===== config.mk =====
export PLATFORM = asap7
export DESIGN_NAME = add_num_job_ctrl
export DESIGN_NICKNAME = d
export VERILOG_FILES = /design/src/rtl/add_num_pkg.sv /design/src/rtl/add_num_lane_adder.sv /design/src/rtl/add_num_job_ctrl.sv
export SDC_FILE = /design/constraint.sdc
export NUM_CORES = 2
export LEC_CHECK = 0
export BUFFER_PORTS_ARGS = -buffer_cell BUFx3_ASAP7_75t_R
export CAP_MARGIN = 25
export CORE_AREA = 0.8 0.8 42.1 42.3
export CORNER = BC
export CTS_BUF_LIST = BUFx8_ASAP7_75t_R
export CTS_CLUSTER_DIAMETER = 5
export DETAILED_ROUTE_END_ITERATION = 12
export DIE_AREA = 0 0 42.9 43.1
export PLACE_DENSITY_LB_ADDON = 0.2
export SETUP_SLACK_MARGIN = 2.0
export SYNTH_ARGS = -nofsm -noshare
export SYNTH_HDL_FRONTEND = slang
export SYNTH_SLANG_ARGS = --single-unit

===== constraint.sdc =====
# times in ps, capacitances in fF
create_clock -name clk -period 510 [get_ports clk]
set_input_delay 153 -clock clk [delete_from_list [all_inputs] [get_ports clk]]
set_output_delay 153 -clock clk [all_outputs]
set_load 0.5 [all_outputs]

===== src/rtl/add_num_pkg.sv =====
// Shared types and constants for the add-numbers AFU job sequencer.
package add_num_pkg;

  localparam int unsigned PAIRS      = 8;
  localparam int unsigned OPND_W     = 32;
  localparam int unsigned SUM_SLOT_W = 64;
  localparam int unsigned LINE_W     = PAIRS * SUM_SLOT_W;

  typedef logic [LINE_W-1:0] t_sum_line;

  typedef enum logic [2:0] {
    StIdle,
    StRdReq,
    StRdWait,
    StAdd,
    StWrReq,
    StWrWait,
    StDone
  } t_job_state;

endpackage


===== src/rtl/add_num_lane_adder.sv =====
// Combinational 8-lane adder: each 64-bit slot holds an operand pair {b, a} and
// is replaced by the zero-extended 33-bit sum a + b.
module add_num_lane_adder
  import add_num_pkg::*;
(
  input  logic [LINE_W-1:0] line_in,
  output t_sum_line         sum_line
);

  for (genvar i = 0; i < PAIRS; i++) begin : g_lane
    logic [OPND_W:0] sum;
    assign sum = {1'b0, line_in[i*SUM_SLOT_W +: OPND_W]}
               + {1'b0, line_in[i*SUM_SLOT_W + OPND_W +: OPND_W]};
    assign sum_line[i*SUM_SLOT_W +: SUM_SLOT_W] = {{(SUM_SLOT_W - OPND_W - 1){1'b0}}, sum};
  end

endmodule


===== src/rtl/add_num_job_ctrl.sv =====
// Job sequencer for the add-numbers AFU: reads source lines on c0, adds packed
// operand pairs, writes result lines on c1, one transaction in flight at a time.
module add_num_job_ctrl
  import add_num_pkg::*;
#(
  parameter int unsigned ADDR_W = 42,
  parameter int unsigned LEN_W  = 16
) (
  input  logic              clk,
  input  logic              reset,
  input  logic [ADDR_W-1:0] cfg_src_addr,
  input  logic [ADDR_W-1:0] cfg_dst_addr,
  input  logic [LEN_W-1:0]  cfg_num_lines,
  input  logic              start,
  input  logic              abort,
  input  logic              c0_almost_full,
  input  logic              c1_almost_full,
  output logic              rd_req_valid,
  output logic [ADDR_W-1:0] rd_req_addr,
  input  logic              rd_rsp_valid,
  input  logic [511:0]      rd_rsp_data,
  output logic              wr_req_valid,
  output logic [ADDR_W-1:0] wr_req_addr,
  output logic [511:0]      wr_req_data,
  input  logic              wr_rsp_valid,
  output logic              busy,
  output logic              done,
  output logic              aborted,
  output logic [LEN_W-1:0]  lines_done,
  output logic [7:0]        start_ignored
);

  t_job_state        state_q, state_d;
  logic [ADDR_W-1:0] src_q, dst_q;
  logic [LEN_W-1:0]  num_q;
  // Completed-line count doubles as the line index for address generation.
  logic [LEN_W-1:0]  lines_done_q;
  logic [LINE_W-1:0] line_q;
  t_sum_line         sum_line, wr_data_q;
  logic              done_q, aborted_q, abort_pend_q;
  logic [7:0]        start_ign_q;
  logic              line_last;

  add_num_lane_adder u_lane_adder (
    .line_in  (line_q),
    .sum_line (sum_line)
  );

  assign line_last = (lines_done_q + LEN_W'(1)) == num_q;

  always_comb begin
    state_d = state_q;
    case (state_q)
      StIdle:   if (start) state_d = (cfg_num_lines == '0) ? StDone : StRdReq;
      StRdReq:  if (!c0_almost_full) state_d = StRdWait;
      StRdWait: if (rd_rsp_valid) state_d = StAdd;
      StAdd:    state_d = StWrReq;
      StWrReq:  if (!c1_almost_full) state_d = StWrWait;
      StWrWait: if (wr_rsp_valid) state_d = (abort_pend_q || line_last) ? StDone : StRdReq;
      StDone:   state_d = StIdle;
      default:  state_d = StIdle;
    endcase
  end

  always_ff @(posedge clk) begin
    if (reset) begin
      state_q <= StIdle;
    end else begin
      state_q <= state_d;
    end
  end

  always_ff @(posedge clk) begin
    if (reset) begin
      src_q        <= '0;
      dst_q        <= '0;
      num_q        <= '0;
      lines_done_q <= '0;
      line_q       <= '0;
      wr_data_q    <= '0;
      done_q       <= 1'b0;
      aborted_q    <= 1'b0;
      abort_pend_q <= 1'b0;
      start_ign_q  <= '0;
    end else begin
      if (state_q == StIdle && start) begin
        src_q        <= cfg_src_addr;
        dst_q        <= cfg_dst_addr;
        num_q        <= cfg_num_lines;
        lines_done_q <= '0;
        done_q       <= 1'b0;
        aborted_q    <= 1'b0;
        abort_pend_q <= 1'b0;
      end
      if (busy && abort) abort_pend_q <= 1'b1;
      if (busy && start && start_ign_q != 8'hFF) start_ign_q <= start_ign_q + 8'd1;
      if (state_q == StRdWait && rd_rsp_valid) line_q <= rd_rsp_data;
      if (state_q == StAdd) wr_data_q <= sum_line;
      if (state_q == StWrWait && wr_rsp_valid) begin
        lines_done_q <= lines_done_q + LEN_W'(1);
        if (abort_pend_q) aborted_q <= 1'b1;
      end
      if (state_q == StDone) begin
        done_q       <= 1'b1;
        abort_pend_q <= 1'b0;
      end
    end
  end

  assign busy          = (state_q != StIdle) && (state_q != StDone);
  assign rd_req_valid  = (state_q == StRdReq) && !c0_almost_full;
  assign rd_req_addr   = src_q + ADDR_W'(lines_done_q);
  assign wr_req_valid  = (state_q == StWrReq) && !c1_almost_full;
  assign wr_req_addr   = dst_q + ADDR_W'(lines_done_q);
  assign wr_req_data   = wr_data_q;
  assign done          = done_q;
  assign aborted       = aborted_q;
  assign lines_done    = lines_done_q;
  assign start_ignored = start_ign_q;

endmodule


==> impl_metrics.toml <==
[outcome]
status = "finished with violations"
violations = "max-slew violations, negative setup slack"

[setup_path]
critPathTopFamily = "compound AO/OA/AOI/OAI gates"
endpoint_kind = "output port"
cp_data_arrival_time_ps = 377
slowest_stage = "DFFHQNx1"
worstSetupPathType = "reg2out"
critPathMostFrequentCell = "BUFx3"
crit_required_ps = 357
cp-start-kind = "flip-flop"
cp.depth = 13
worst-r2r-cell-count = 6
path_max_fanout = 8
cp_cell_sequence = "OR2x2, INVx2, FAx1, MAJx2, AOI211x1, OA211x2, AOI21x1, OA31x2, OR3x2, BUFx3, NOR2x2, XNOR2x2, BUFx3"
cpPeakStageDelay_ps = 40
worstPathBufferInverterCount = 3

[timing]
hold_viol = 0
rsz0062_at_grt = "true"
worst_slack_ps = -19.8
drv_slew = 2
fin_hold_ws_ps = 41.2
relSlewSlack = -0.000867
skew_ps = 7.38
fin_setup_tns_ps = -285
tightest_slew_ps = 320
fin_crit_sh = 1.04
period_needed_ps = 530
max_freq_mhz = 1890
setup_viol = 36

[logic_synthesis]
avgSynthCellArea_um2 = 0.128
ys_types = 45
syn_area_um2 = 844
synthFlopType = "DFFHQNx1"
synth_top_area_frac = 0.313
yosys.area.top_type = "DFFHQNx1"
ys_top_cells_by_area = "DFFHQNx1 (31%), OA211x2 (11%), NAND2x1 (10%), XOR2x2 (6.6%), BUFx2 (5.5%)"
async_flop_share = 0
ys_warn_count = 1
ys_seq_area_frac = 0.313
ys_seq_elements = 906
synthesis.instances = 6586

[floorplan]
io_pins = 1245
start_util = 0.495
dieArea_um2 = 1850
rows = 153
die_h_um = 43.1
die_w_um = 42.9
coreArea_um2 = 1700

[cells_and_area]
diodes = 0
mostFrequentLayoutCell = "BUFx3"
fin_area_um2 = 965
nFillCells = 8931
area_growth_pct = 14.3
layoutNonFillerInstCount = 8006
layout_common_cells = "BUFx3 (1107), NAND2x1 (967), DFFHQNx1 (896)"
fin_nets = 8126
drive_above_1_share = 0.508

[clock_tree]
h-tree-depth = 4
holdBufCountCts = 0
cts_tree = "done"
clock_latency_ps = 85
clock_path_buffers = 3
cts_num_sinks = 906
cts-root-buf = "BUFx8"
numCtsBuffers = 154
clk_pin_slew_ps = 11

[route]
avgRoutedWirePerCell_um = 2.84
drt-m2-wl_mm = 8.10
ant_nets = 0
drcViolationCount = 0
top_layer = "M7"
viasPerCell = 7.94
vias = 63600
drt_pre_antenna_iters = 4
dr_wl_m4_mm = 3.14
m3_length_mm = 10.2
first_iter_violations = 1548
wl_mm = 22.8

[flow_run]
maxCapViolations = 0

[grt]
grt_pass1_vias = 57500
grt_pass1_wl_mm = 33.1
grt-ovfl-total = 0
track_usage = 0.142
grt_max_degree = 116

[power_and_ir_drop]
fin_total_pwr_w = 0.00941
total_leakage_power_nw = 692
peakVddDrop_mv = 3.07
powerDensity_nw_per_um2 = 9760

[placed_design]
place_hpwl_mm = 17.7
placed_area_um2 = 916
io_buffers = 996
place_inst = 7662
place.gp.congestion = 0.627

[hold_path]
hp-class = "reg2reg"
hold_path_depth = 1
-- Yosys cell counts, types with 25 or more instances --
cell type,count
DFFHQNx1,906
OA21x2,269
OAI22x1,36
OR3x1,118
OA211x2,827
NAND2x1,969
OR2x2,205
OAI21x1,107
AOI211x1,34
MAJx2,198
INVx1,477
OR4x1,65
NOR2x1,133
OA22x2,44
XNOR2x2,257
AND2x2,226
NOR3x1,25
XOR2x2,346
AND4x1,92
AO21x1,213
BUFx2,632
AOI21x1,96
AND3x1,123
-- kinds of logic (layout without fill, tap and decap cells) --
kind of cell             after synthesis  count (layout)  synth area share
AO/OA/AOI/OAI                       1745            1745             0.243
XOR/XNOR                             607             607             0.115
adder cells (fa/ha/maj)              208             209            0.0332
buffers and inverters               1116            1904            0.0802
flip-flops                           906             906             0.313
other                                  1             248         0.0000518
AND/OR/NAND/NOR                     2003            2004             0.215
-- registers in the layout, summed over array words and instances, names as in the netlist --
| name | cells |
|---|---|
| done | 1 |
| dst_q | 42 |
| src_q | 42 |
| abort_pend_q | 1 |
| state_q | 3 |
| lines_done | 16 |
| num_q | 16 |
| line_q | 512 |
| aborted | 1 |
| start_ignored | 8 |
| wr_req_data | 264 |
-- area by class of cell --
type,instances,area (µm²),area share
Multi-Input combinational cell,4565,513,0.532
Sequential cell,906,264,0.274
Timing Repair Buffer,1144,102,0.106
Clock buffer,183,32.0,0.0332
Inverter,477,20.9,0.0217
Tap cell,383,11.2,0.0116
Tie cell,248,10.8,0.0112
Clock inverter,100,10.1,0.0105
-- power by group --
part / switching (W) / total [W] / internal [W]
Combinational: 0.00117 / 0.00268 / 0.00151
Clock: 0.00127 / 0.00299 / 0.00171
Sequential: 0.000458 / 0.00375 / 0.00329
Total: 0.00290 / 0.00941 / 0.00651
-- routing by layer --
layer,up-vias,GRT usage
M7,-,0
M6,2,0
M5,6,0.0484
M4,1045,0.0698
M3,4261,0.270
M2,34200,0.311
M1,24000,-
-- what timing repair did --
item | CTS | global route
endpoints found under the setup margin | 53 | 56
gates cloned | 2 | 0
resized for setup | 17 | 6
setup buffers | 45 | 15
pin swaps | 71 | 38
-- stage by stage --
step,util,worst slack (ps)
floorplan,-,64.1
global placement,0.538,41.8
detailed placement,0.538,39.2
CTS,0.565,-37.0
global route,0.566,-38.9
finish,0.566,-19.8
-- final timing paths --
| kind | start | to | slack (ps) |
|---|---|---|---|
| worst min register to register | wr_req_data[416] | wr_req_data[416] | 41 |
| worst min-delay path | wr_req_data[416] | wr_req_data[416] | 41 |
| worst max register to register | state_q[2] | wr_req_data[415] | 126 |
| worst max-delay path | lines_done[0] | wr_req_addr[37] | -20 |
Power figures use the tool's default switching activity.
